[config.mk]
export PLATFORM = ihp-sg13g2
export DESIGN_NAME = wb_trace_buffer
export DESIGN_NICKNAME = d
export VERILOG_FILES = /design/src/rtl/wb_trace_pkg.sv /design/src/rtl/trace_fifo.sv /design/src/rtl/wb_trace_buffer.sv
export SDC_FILE = /design/constraint.sdc
export NUM_CORES = 1
export LEC_CHECK = 0
export ABC_AREA = 1
export BUFFER_PORTS_ARGS = -buffer_cell sg13g2_buf_2
export CORE_MARGIN = 30
export CORE_UTILIZATION = 40
export DETAILED_ROUTE_END_ITERATION = 12
export PLACE_DENSITY = 0.61
export SLEW_MARGIN = 10
export SYNTH_ARGS = -nofsm -noshare
export SYNTH_HDL_FRONTEND = slang
export SYNTH_SLANG_ARGS = --single-unit
[constraint.sdc]
create_clock -name clk -period 5.58 [get_ports clk]
set_input_delay 1.116 -clock clk [delete_from_list [all_inputs] [get_ports clk]]
set_output_delay 1.116 -clock clk [all_outputs]
set_load 0.005 [all_outputs]
[src/rtl/wb_trace_pkg.sv]
// Shared types and constants for the writeback trace buffer.
// The entry struct depends on module parameters, so it is declared in the top.
package wb_trace_pkg;

  localparam int OVF_W = 16;

  typedef enum logic [1:0] {
    IDLE    = 2'd0,
    CAPTURE = 2'd1,
    DONE    = 2'd2
  } state_t;

endpackage

[src/rtl/trace_fifo.sv]
// First-word-fall-through FIFO with a selectable full-buffer policy (drop or overwrite oldest).
// Storage is not reset; the head output is forced to zero while the FIFO is empty.
module trace_fifo #(
  parameter int ENTRY_W = 80,
  parameter int DEPTH   = 16
) (
  input  logic                       clk,
  input  logic                       rst_n,
  input  logic                       flush,
  input  logic                       wr_en,
  input  logic [ENTRY_W-1:0]         wr_data,
  input  logic                       overwrite,
  input  logic                       rd_ready,
  output logic                       rd_valid,
  output logic [ENTRY_W-1:0]         rd_data,
  output logic [$clog2(DEPTH+1)-1:0] count,
  output logic                       lost
);

  localparam int PTR_W = $clog2(DEPTH);
  localparam int CNT_W = $clog2(DEPTH+1);

  logic [ENTRY_W-1:0] mem [DEPTH];
  logic [PTR_W-1:0]   wptr;
  logic [PTR_W-1:0]   rptr;
  logic               full;
  logic               pop;
  logic               accept;
  logic               evict;

  assign full     = (count == CNT_W'(DEPTH));
  assign rd_valid = (count != '0);
  assign pop      = rd_valid && rd_ready;
  assign accept   = wr_en && (!full || pop || overwrite);
  // Overwrite on a full FIFO: the write lands on the oldest slot and the head skips past it.
  assign evict    = wr_en && full && !pop && overwrite;
  assign lost     = wr_en && full && !pop;
  assign rd_data  = rd_valid ? mem[rptr] : '0;

  always_ff @(posedge clk or negedge rst_n) begin
    if (!rst_n) begin
      wptr  <= '0;
      rptr  <= '0;
      count <= '0;
    end else if (flush) begin
      wptr  <= '0;
      rptr  <= '0;
      count <= '0;
    end else begin
      if (accept)
        wptr <= wptr + 1'b1;
      if (pop || evict)
        rptr <= rptr + 1'b1;
      case ({accept && !evict, pop})
        2'b10:   count <= count + 1'b1;
        2'b01:   count <= count - 1'b1;
        default: count <= count;
      endcase
    end
  end

  always_ff @(posedge clk) begin
    if (accept && !flush)
      mem[wptr] <= wr_data;
  end

endmodule

[src/rtl/wb_trace_buffer.sv]
// Writeback trace capture: snoops WB commits during a capture window and queues
// {pc, result, timestamp} entries for an external valid/ready reader.
module wb_trace_buffer
  import wb_trace_pkg::*;
#(
  parameter int DATA_W = 32,
  parameter int PC_W   = 32,
  parameter int DEPTH  = 16,
  parameter int CYC_W  = 16
) (
  input  logic                       clk,
  input  logic                       rst_n,
  input  logic                       start,
  input  logic                       flush,
  input  logic                       cfg_filter_zero,
  input  logic                       cfg_overwrite,
  input  logic [CYC_W-1:0]           cfg_max_cycles,
  input  logic                       wb_valid,
  input  logic [PC_W-1:0]            wb_pc,
  input  logic [DATA_W-1:0]          wb_result,
  output logic                       rd_valid,
  input  logic                       rd_ready,
  output logic [PC_W-1:0]            rd_pc,
  output logic [DATA_W-1:0]          rd_result,
  output logic [CYC_W-1:0]           rd_cycle,
  output logic [$clog2(DEPTH+1)-1:0] count,
  output logic [OVF_W-1:0]           overflow_cnt,
  output logic                       capturing,
  output logic                       done
);

  typedef struct packed {
    logic [PC_W-1:0]   pc;
    logic [DATA_W-1:0] result;
    logic [CYC_W-1:0]  cycle;
  } entry_t;

  localparam int ENTRY_W = $bits(entry_t);

  function automatic logic [CYC_W-1:0] sat_inc_cyc(input logic [CYC_W-1:0] v);
    return (v == '1) ? v : v + 1'b1;
  endfunction

  function automatic logic [OVF_W-1:0] sat_inc_ovf(input logic [OVF_W-1:0] v);
    return (v == '1) ? v : v + 1'b1;
  endfunction

  state_t           state;
  state_t           state_nx;
  logic [CYC_W-1:0] cyc;
  logic             qualify;
  logic             lost;
  entry_t           wr_entry;
  entry_t           head;
  logic [ENTRY_W-1:0] head_bits;

  assign capturing = (state == CAPTURE);
  assign done      = (state == DONE);

  always_ff @(posedge clk or negedge rst_n) begin
    if (!rst_n)
      state <= IDLE;
    else
      state <= state_nx;
  end

  // A start pulse in CAPTURE only restarts the window, so it also blocks the DONE exit.
  always_comb begin
    state_nx = state;
    case (state)
      IDLE:    if (start) state_nx = CAPTURE;
      CAPTURE: if (!start && cfg_max_cycles != '0 && cyc == cfg_max_cycles - 1'b1)
                 state_nx = DONE;
      DONE:    if (start) state_nx = CAPTURE;
      default: state_nx = IDLE;
    endcase
  end

  always_ff @(posedge clk or negedge rst_n) begin
    if (!rst_n)
      cyc <= '0;
    else if (start)
      cyc <= '0;
    else if (capturing)
      cyc <= sat_inc_cyc(cyc);
  end

  assign qualify  = wb_valid && capturing && !(cfg_filter_zero && wb_result == '0);
  assign wr_entry = '{pc: wb_pc, result: wb_result, cycle: cyc};

  trace_fifo #(
    .ENTRY_W (ENTRY_W),
    .DEPTH   (DEPTH)
  ) u_fifo (
    .clk       (clk),
    .rst_n     (rst_n),
    .flush     (flush),
    .wr_en     (qualify),
    .wr_data   (wr_entry),
    .overwrite (cfg_overwrite),
    .rd_ready  (rd_ready),
    .rd_valid  (rd_valid),
    .rd_data   (head_bits),
    .count     (count),
    .lost      (lost)
  );

  assign head      = head_bits;
  assign rd_pc     = head.pc;
  assign rd_result = head.result;
  assign rd_cycle  = head.cycle;

  always_ff @(posedge clk or negedge rst_n) begin
    if (!rst_n)
      overflow_cnt <= '0;
    else if (flush)
      overflow_cnt <= '0;
    else if (lost)
      overflow_cnt <= sat_inc_ovf(overflow_cnt);
  end

endmodule

After elaboration in Yosys (flattened, before gate mapping)
Memories as Yosys holds them, arrays and structs flattened.
Index checks and enable logic that the tools add are counted.
{ "word_totals": {"register_bits": 47, "mem_bits_rw": 1280, "in_bits": 88, "out_inout_bits": 104, "word_cells": 78, "n_memories": 1} }
{ "mem_list": {"columns": ["memory", "words", "word_bits", "read_ports", "rd_clocked_by_memory_dff", "write_ports", "line_no", "text"], "rows": [
  ["u_fifo.mem", 16, 80, 1, 0, 1, "trace_fifo.sv:23", "logic [ENTRY_W-1:0] mem [DEPTH];"]
]} }
{ "op_classes": {"n_addsub": 7, "eq_ne": 12, "n_mux": 18, "reduce_logical": 34} }
{ "ops": {"columns": ["op", "n"], "rows": [
  ["16-bit 2-to-1 mux", 6],
  ["80-bit 2-to-1 mux", 1],
  ["16-bit by 1-bit adder with 16-bit output (second input constant)", 2],
  ["16-bit == test (second input constant)", 2],
  ["32-bit zero test", 1],
  ["16-bit == test", 1],
  ["4-bit 2-to-1 mux", 4],
  ["16-bit nonzero test", 1],
  ["16-bit by 1-bit subtractor with 16-bit output (second input constant)", 1],
  ["1-bit logical AND", 12],
  ["5-bit case mux with 2 select lines", 1],
  ["4-bit by 1-bit adder with 4-bit output (second input constant)", 2],
  ["2-bit nonzero test", 4],
  ["1-bit zero test", 6],
  ["2-bit AND reduction", 3],
  ["5-bit by 1-bit adder with 5-bit output (second input constant)", 1],
  ["5-bit == test (second input constant)", 1],
  ["5-bit 2-to-1 mux", 1],
  ["5-bit nonzero test", 1],
  ["5-bit by 1-bit subtractor with 5-bit output (second input constant)", 1],
  ["2-bit by 1-bit == test with 1-bit output (second input constant)", 2],
  ["2-bit == test (second input constant)", 2],
  ["2-bit 2-to-1 mux", 2],
  ["2-bit by 1-bit inequality test with 1-bit output (second input constant)", 2],
  ["7 further kinds", 11]
]} }

Depth between registers and ports, before layout
Gate-level depths: netlist (run 1).
{ "logic_depth": {"word_depth": 12, "mapped_depth": 18} }

Cells and area by module
Synthesis (run 1) repeated with hierarchy kept, for this count alone.
{ "unflattened": {"hier_cells": 7306, "hier_area_um2": 123610.3} }
{ "modules_own_cells": {"columns": ["mod", "instances", "cells_each", "area_each_um2"], "rows": [
  ["trace_fifo", 1, 7007, 119694.9],
  ["wb_trace_buffer", 1, 299, 3915.5]
]} }

Worst setup path after synthesis (run 1)
Ideal clock, no wire load.
{ "synth_timing": {"path_type": "input -> register", "from": "input port cfg_max_cycles[1]", "to": "register state[0]", "arrival_time_ns": 2.400, "required_ns": 5.462, "path_slack_ns": 3.063, "stages": 16, "path_buffers": 4, "path_cell_list": "buf_16 > nor2_2 > nand3_1 > buf_4 > nor3_2 > nand3_1 > buf_4 > nor3_2 > nand3_1 > buf_2 > nand3_1 > nand4_1 > nor2b_2 > nand3_1 > nand2_2 > nand2_2"} }
{ "synth_between": {"elab_chain_len": 5, "elab_cells_between_ends": 7} }
{ "synth_rtl": {"columns": ["item", "line_no", "text"], "rows": [
  ["start: declaration", "wb_trace_buffer.sv:17", "input logic [CYC_W-1:0] cfg_max_cycles,"],
  ["16-bit by 1-bit subtractor with 16-bit output or 16-bit nonzero test (tied branches)", "wb_trace_buffer.sv:72", "CAPTURE: if (!start && cfg_max_cycles != '0 && cyc == cfg_max_cycles - 1'b1)"],
  ["16-bit == test or 1-bit logical AND (tied branches)", "wb_trace_buffer.sv:72", null],
  ["1-bit logical AND (*)", "wb_trace_buffer.sv:72", null],
  ["2-bit by 1-bit inequality test with 1-bit output (no source line) (*)", null, null],
  ["2-bit AND reduction (no source line) (*)", null, null],
  ["end signal: assignment", "wb_trace_buffer.sv:64", "state <= state_nx;"],
  ["end: declaration", "wb_trace_buffer.sv:48", "state_t state;"]
]} }
Every way passes the cells marked *; elsewhere a longest branch is shown, timed or not.
A chain may end at the register's enable or synchronous reset.

Final worst setup path (run 1)
{ "layout_timing": {"from": "register u_fifo.rptr[0]", "to": "output port rd_result[28]"} }
{ "layout_between": {"elab_chain_len": 2} }
{ "layout_rtl": {"columns": ["item", "line_no", "text"], "rows": [
  ["start: declaration", "trace_fifo.sv:25", "logic [PTR_W-1:0] rptr;"],
  ["start signal: assignment", "trace_fifo.sv:53", "rptr <= rptr + 1'b1;"],
  ["memory 16 x 80 bit", null, null],
  ["80-bit 2-to-1 mux", "trace_fifo.sv:38", "assign rd_data = rd_valid ? mem[rptr] : '0;"],
  ["end: declaration", "wb_trace_buffer.sv:24", "output logic [DATA_W-1:0] rd_result,"]
]} }
No other way between the ends.

==> results by group, run 1 <==
Logic synthesis
  • Seq cells post-synth: 1327
  • Sequential fraction of the synthesis area: 0.5578
  • Syn Inst Count: 7333
  • Mean post-synth cell area: 15.89 um2
  • Ys Warns: 1
  • Synth Cell Area: 116600 um2
  • Cell variety after synth: 35

Critical path
  • Most used cell, CP: buf_1
  • Slowest cell delay on critical path: 0.35 ns
  • Critical path cell sequence: buf_1, buf_1, buf_1, buf_1, buf_1, buf_1, buf_1, nand2b_1, nand3_1, nand3_1, nand3_1, a21oi_1, buf_2
  • CP max stage cell: buf_1
  • Critical Path RT: 4.46 ns
  • Nature of the critical path endpoint: output port
  • CP startpoint kind: flip-flop
  • CP Class: flip-flop to output port
  • Critical Path AT: 3.23 ns
  • Crit-path max FO: 8

Timing
  • Worst-Margin Slew: 0.6496 ns
  • Setup TNS Final: 0 ns
  • Fin crit share: 0.7781
  • Final min period: 4.342 ns
  • Setup Viol. Count Final: 0
  • Max Slew Vio Count: 0
  • Setup Skew: 0.03504 ns
  • Final hold violations: 0
  • Max-fanout violation count: 1
  • Max Fclk: 0.2303 GHz
  • RSZ-0062 raised after global routing: false
  • Rel. slew slack: 0.7409

Hold path
  • Min-delay worst type: flip-flop to flip-flop

Cells and area
  • Area of the multi-input gates: 43650 um2
  • Filler cells: 17114
  • Storage cell area: 65010 um2
  • Final nets: 9399
  • Layout cell share with drive strength beyond 1: 0.05185
  • Core Util, Final: 0.4790
  • Layout area overhead: 19.01%

Global route
  • GRT Total Usage: 0.09420
  • Global-route wire length before repair: 403700 um
  • Vias in the first global route: 54858
  • Initial antenna violation count: 0
  • Largest net degree at the start of global routing: 17
  • Gr ovfl total: 0

Run
  • Max-cap violations: 0

CTS
  • Worst-skew pair later-pin latency: 0.45 ns
  • Worst-path clk slew: 0.02 ns
  • CTS Buffer Depth: 4
  • Total clock sinks: 1327
  • H-tree depth: 5
  • CTS tree: done
  • Post-CTS Setup Inserts: 0
  • Post-CTS sizing: 0
  • Hold Buf Count CTS: 0
  • Inserted Clock Buffers: 215
  • CTS Root Cell: buf_16

Drt
  • Routed wire length: 270900 um
  • Routed len/inst: 29.08 um
  • Detail Route Antenna Nets: 0
  • DR vias/cell: 5.863
  • Via count: 54624
  • # DRC: 0
  • DRT iter0 DRCs: 2827
  • 1st-pass router iterations: 5

Place
  • Dpl hpwl: 206800 um
  • IO Port Bufs: 191
  • GPL Wtd Cong: 0.4861

Die
  • Die height: 599.8 um
  • CORE AREA: 289600 um2
  • Ports: 192
  • Num tapcells: 0
  • Number of cell rows: 142
  • Horiz. Die Dim: 599.8 um
  • Initial Utilization: 0.4025
  • Die area: 359800 um2

Status
  • Violations in the final reports: fanout limit
  • Status: finished with violations

Power
  • Leak: 10080 nW
  • VDD IR max: 4.830 mV
  • Pwr Density: 199.1 nW/um2
-- registers in the layout, indices dropped and copies added (netlist names) --
name / count
u_fifo.mem: 1280
cyc: 16
overflow_cnt: 16
u_fifo.count: 5
u_fifo.rptr: 4
u_fifo.wptr: 4
state: 2
-- cell families (layout without fill, tap and decap cells) --
kind of cell / count (synthesis) / in the layout / share of synthesized area
AOI/OAI and AO/OA: 2040 / 2040 / 0.1625
xor gates and xnor gates: 16 / 16 / 0.001993
buffers and inverters: 1017 / 1721 / 0.06769
DFF: 1327 / 1327 / 0.5578
muxes: 50 / 50 / 0.007784
other: 1 / 1281 / 0.00006227
and+or+nand+nor: 2882 / 2882 / 0.2022
-- per-layer routing --
| layer | vias to the layer above | wire, um | global-route usage |
|---|---|---|---|
| Metal5 | - | 61 | 0 |
| Metal4 | 11 | 7415 | 0.001327 |
| Metal3 | 1047 | 119500 | 0.1526 |
| Metal2 | 25444 | 143900 | 0.2299 |
| Metal1 | 28122 | - | - |
-- worst max-delay path: cells and delay by family (launching register included) --
kind / cells / cell delay (ns)
AOI/OAI and AO/OA: 1 / 0.11
buffers and inverters: 8 / 2.08
and+or+nand+nor: 4 / 0.36
DFF: 1 / 0.25
-- path summary, 6_finish.rpt --
check	startpoint	end	slack [ns]	cells past startpoint
max	u_fifo.rptr[0]	rd_result[28]	1.24	13
max in group asynchronous	rst_n	u_fifo.rptr[0]	3.88	4
max reg2reg	state[0]	u_fifo.mem[1][28]	2.53	12
min in group asynchronous	rst_n	overflow_cnt[8]	0.91	1
min reg2reg	u_fifo.mem[11][66]	u_fifo.mem[11][66]	0.28	2
min	u_fifo.mem[11][66]	u_fifo.mem[11][66]	0.28	2
-- synth_stat cells, drive strengths merged --
cell,count,area (um2)
o21ai,1552,14080
and2,5,45.36
buf,688,6037
a21oi,371,3366
nand2b,657,5966
nand3b,1,12.70
nor2,97,722.1
nor2b,32,293.9
and3,5,63.50
inv,329,1853
nand4,32,348.4
a221oi,34,493.5
tiehi,1,7.258
a21o,57,723.9
xnor2,15,217.7
mux2,50,907.2
nor3,42,402.8
nand3,576,5225
nor4,5,76.20
xor2,1,14.52
a22oi,26,282.1
dfrbpq,1327,65010
nand2,1430,10410
-- metrics by stage --
step                worst slack, ns  area (um2)  power (mW)  hold WS, ns  instances
global placement              1.039      128700       18.97       0.2741       9094
floorplan                     3.063      125800       16.97       0.2654       8612
detailed placement           0.9954      128700       19.02       0.2784       9094
global route                 0.8005      138700       28.68       0.2933       9316
CTS                           1.031      138700       27.74       0.2862       9316
finish                        1.238      138700       27.62       0.2837       9317
-- layout by cell type (no fill, tap or decap) --
master	instances
mux2_1	50
a21oi_1	371
nor3_1	39
antennanp	1
nand2_1	1422
and3_1	5
nand4_1	32
xnor2_1	15
nor3_2	3
buf_2	210
and2_1	5
a22oi_1	26
inv_2	31
tiehi	1280
nor2_2	5
buf_1	960
nand3b_1	1
nor2_1	92
a221oi_1	34
nor2b_1	31
nor2b_2	1
a21o_1	57
xor2_1	1
nor4_1	3
o21ai_1	1552
nand2_2	8
buf_16	221
inv_4	1
nand2b_1	656
inv_1	298
dfrbpq_1	1327
nand3_1	576
nor4_2	2
nand2b_2	1
-- area by class of cell --
cell class | instances | share of cell area
sequential | 1327 | 0.4687
multi-input combinational | 4988 | 0.3147
clock buffer | 221 | 0.07227
tie | 1280 | 0.06697
timing repair buffer | 1170 | 0.06397
inverter | 329 | 0.01336
clock inverter | 1 | 0.00003924
antenna | 1 | 0.00003924
-- where the power goes --
part	total (mW)	internal (mW)	switching [mW]
clock network	8.74	5.76	2.97
logic	4.74	1.55	3.19
registers	14.1	13.9	0.263
(Power assumes the default switching activity.)
==> inputs of run 2 (changes only) <==
--- a/config.mk
+++ b/config.mk
@@ -5,12 +5,12 @@
 export SDC_FILE = /design/constraint.sdc
 export NUM_CORES = 1
 export LEC_CHECK = 0
-export ABC_AREA = 1
+export ABC_AREA = 0
 export BUFFER_PORTS_ARGS = -buffer_cell sg13g2_buf_2
 export CORE_MARGIN = 30
 export CORE_UTILIZATION = 40
 export DETAILED_ROUTE_END_ITERATION = 12
-export PLACE_DENSITY = 0.61
+export PLACE_DENSITY = 0.63
 export SLEW_MARGIN = 10
 export SYNTH_ARGS = -nofsm -noshare
 export SYNTH_HDL_FRONTEND = slang
==> constraint.sdc (replaced) <==
create_clock -name clk -period 3.9 [get_ports clk]
set_input_delay 0.78 -clock clk [delete_from_list [all_inputs] [get_ports clk]]
set_output_delay 0.78 -clock clk [all_outputs]
set_load 0.005 [all_outputs]
==> results by group, run 2 <==
Status
  • Status: finished with violations
  • Violations in the final reports: fanout limit

Cells and area
  • Layout area overhead: 17.64%
  • Highest-count cells in the layout ignoring fill and taps: mux2_1, dfrbpq_1, tiehi
  • Final nets: 5892 (-37%)
  • Final instance area: 134200 um2 (-3.3%)
  • Top Registers: u_fifo.mem: 1280 flops, cyc: 16 flops, overflow_cnt: 16 flops
  • Top reg by flops: u_fifo.mem
  • Max FFs per register: 1280 (unchanged)
  • Layout cell share with drive strength beyond 1: 0.09516 (+0.04332)
  • Commonest non-fill, non-tap cell in the layout: mux2_1

Timing
  • RSZ-0062 raised after global routing: false
  • Fin crit share: 0.9087
  • Setup TNS Final: 0 ns (unchanged)
  • Max-fanout violation count: 2 (+1)
  • Rel. slew slack: 0.5653 (-0.1756)
  • Final min period: 3.544 ns
  • Setup Skew: 0.02721 ns (-0.007822 ns)
  • Setup Viol. Count Final: 0 (unchanged)
  • Max Slew Vio Count: 0 (unchanged)
  • Post-route setup slack: 0.3562 ns (-0.8821 ns)
  • Worst-Margin Slew: 1.090 ns (+0.4403 ns)
  • Max Fclk: 0.2822 GHz
  • Final hold violations: 0 (unchanged)

Die
  • Initial Utilization: 0.4010 (-0.001509)
  • Horiz. Die Dim: 594.0 um (-0.97%)
  • CORE AREA: 284500 um2 (-1.8%)
  • Die height: 594.0 um (-0.97%)
  • Number of cell rows: 141 (-0.70%)
  • Ports: 192 (unchanged)
  • Die area: 352800 um2 (-1.9%)
  • Num tapcells: 0 (unchanged)

Critical path
  • Nature of the critical path endpoint: output port
  • CP startpoint kind: flip-flop
  • CP max stage cell: buf_1
  • Critical Path AT: 2.76 ns (-0.47 ns)
  • CP Class: flip-flop to output port
  • Critical Path RT: 3.12 ns (-1.34 ns)
  • CP bufs+invs: 6 (-2)
  • Slowest cell delay on critical path: 0.35 ns (about the same)
  • Top delay family on crit path: buffers and inverters
  • Critical path cell sequence: buf_2, buf_2, buf_1, buf_1, buf_1, mux4_1, mux4_1, and2_1, buf_2
  • Crit-path max FO: 8 (unchanged)

Logic synthesis
  • Compound-Gate Fraction of Synth Area: 0.007689 (-0.1549)
  • Mean post-synth cell area: 28.44 um2 (+79%)
  • Post-synthesis mux area share: 0.3359 (+0.3281)
  • Cell variety after synth: 37 (+5.7%)
  • Synth Cell Area: 114100 um2 (-2.1%)
  • Sequential fraction of the synthesis area: 0.5699 (+0.01215)
  • Syn Inst Count: 4011 (-45%)
  • Most used DFF post-synth: dfrbpq_1
  • Ys Warns: 1 (unchanged)
  • Main combinational cell family by area after synthesis: multiplexers
  • Largest area contributor in the netlist: dfrbpq_1
  • Seq cells post-synth: 1327 (unchanged)
  • Simple-Gate Fraction of Synth Area: 0.02965 (-0.1725)
  • Top post-synthesis cells by count: mux2_1, dfrbpq_1, mux4_1
  • Post-synthesis xor/xnor area fraction: 0.004836 (+0.002843)
  • Most common cell in the netlist: mux2_1
  • Synth area leaders: dfrbpq_1, mux2_1, mux4_1, buf_8, buf_1
  • Top-area cell type share of the netlist area: 0.5699 (+0.01215)

Place
  • Pre-CTS WS: 0.4733 ns (-0.5221 ns)
  • Dpl hpwl: 160700 um (-22%)
  • Post-Place Cell Area: 124000 um2 (-3.6%)
  • GPL Wtd Cong: 0.4936 (+1.5%)
  • IO Port Bufs: 191 (unchanged)

CTS
  • Hold Buf Count CTS: 0 (unchanged)
  • Post-CTS sizing: 0 (unchanged)
  • Worst-skew pair later-pin latency: 0.44 ns (about the same)
  • H-tree depth: 5 (unchanged)
  • Worst-path clk slew: 0.02 ns (about the same)
  • CTS Root Cell: buf_16
  • CTS Buffer Depth: 4 (unchanged)
  • CTS tree: done
  • Post-CTS Setup Inserts: 0 (unchanged)
  • Total clock sinks: 1327 (unchanged)
  • Inserted Clock Buffers: 216 (+0.47%)

Drt
  • # DRC: 0 (unchanged)
  • Detail Route Antenna Nets: 0 (unchanged)
  • WL Metal2: 113000 um (-21%)
  • Metal4 WL: 1168 um (-84%)
  • DR vias/cell: 5.985 (+2.1%)
  • Via count: 34783 (-36%)
  • DRT iter0 DRCs: 1250 (-56%)
  • 1st-pass router iterations: 6 (+1)
  • Routed wire length: 214500 um (-21%)
  • Routed len/inst: 36.90 um (+27%)
  • Metal3 WL post-DR: 100200 um (-16%)

Global route
  • Gr ovfl total: 0 (unchanged)
  • Largest net degree at the start of global routing: 17 (unchanged)
  • Vias in the first global route: 39130 (-29%)
  • GRT Total Usage: 0.07707 (-0.01713)
  • Initial antenna violation count: 1 (+1)
  • Global-route wire length before repair: 315300 um (-22%)

Power
  • Pwr Density: 281.5 nW/um2 (+41%)
  • VDD IR max: 5.977 mV (+24%)
  • Pwr Total: 37.77 mW (+37%)
  • Leak: 10290 nW (+2.1%)

Run
  • Max-cap violations: 0 (unchanged)

Hold path
  • Min-delay worst type: flip-flop to flip-flop
-- run 2: kinds of logic (layout without fill, tap and decap cells) --
family	Yosys count	after routing
muxes	1718	1718
DFF	1327	1327
buffers and inverters	500	1021
and+or+nand+nor	344	344
AOI/OAI and AO/OA	83	83
xor gates and xnor gates	38	38
other	1	1281
-- run 2: final timing paths --
path	slack, ns	start	cells past startpoint	end
setup / recovery	0.36	u_fifo.rptr[0]	9	rd_pc[13]
hold / removal	0.31	u_fifo.mem[0][27]	1	u_fifo.mem[0][27]
setup reg to reg	0.94	state[0]	10	u_fifo.mem[13][14]
hold reg to reg	0.31	u_fifo.mem[0][27]	1	u_fifo.mem[0][27]
max in group asynchronous	2.55	rst_n	4	u_fifo.wptr[0]
min in group asynchronous	0.78	rst_n	2	cyc[3]
-- run 2: through the flow --
step | utilization | hold slack [ns] | cells
floorplan | - | 0.2985 | 5290
global placement | 0.4359 | 0.3076 | 5586
detailed placement | 0.4359 | 0.3092 | 5586
CTS | 0.4717 | 0.3165 | 5811
global route | 0.4717 | 0.3207 | 5811
finish | 0.4717 | 0.3138 | 5812
-- run 2: final cells by class --
class | count | area (um2)
tie | 1280 | 9290
clock buffer | 225 | 10180
sequential | 1327 | 65010
timing repair buffer | 781 | 6481
fill | 15307 | 150300
multi-input combinational | 2183 | 43130
antenna | 1 | 5.443
inverter | 15 | 87.09
-- run 2: power by group --
| part | internal [mW] | total [mW] | switching (mW) |
|---|---|---|---|
| clock | 8.37 | 12.6 | 4.21 |
| sequential | 19.8 | 20.2 | 0.366 |
| combinational | 2.75 | 4.98 | 2.23 |
| total | 30.9 | 37.8 | 6.81 |
-- run 2: metal layers --
layer   share of wire  track usage
Metal2           0.53       0.1789
Metal3           0.47       0.1330
Metal4         0.0054   0.00006969
Metal5       0.000065            0
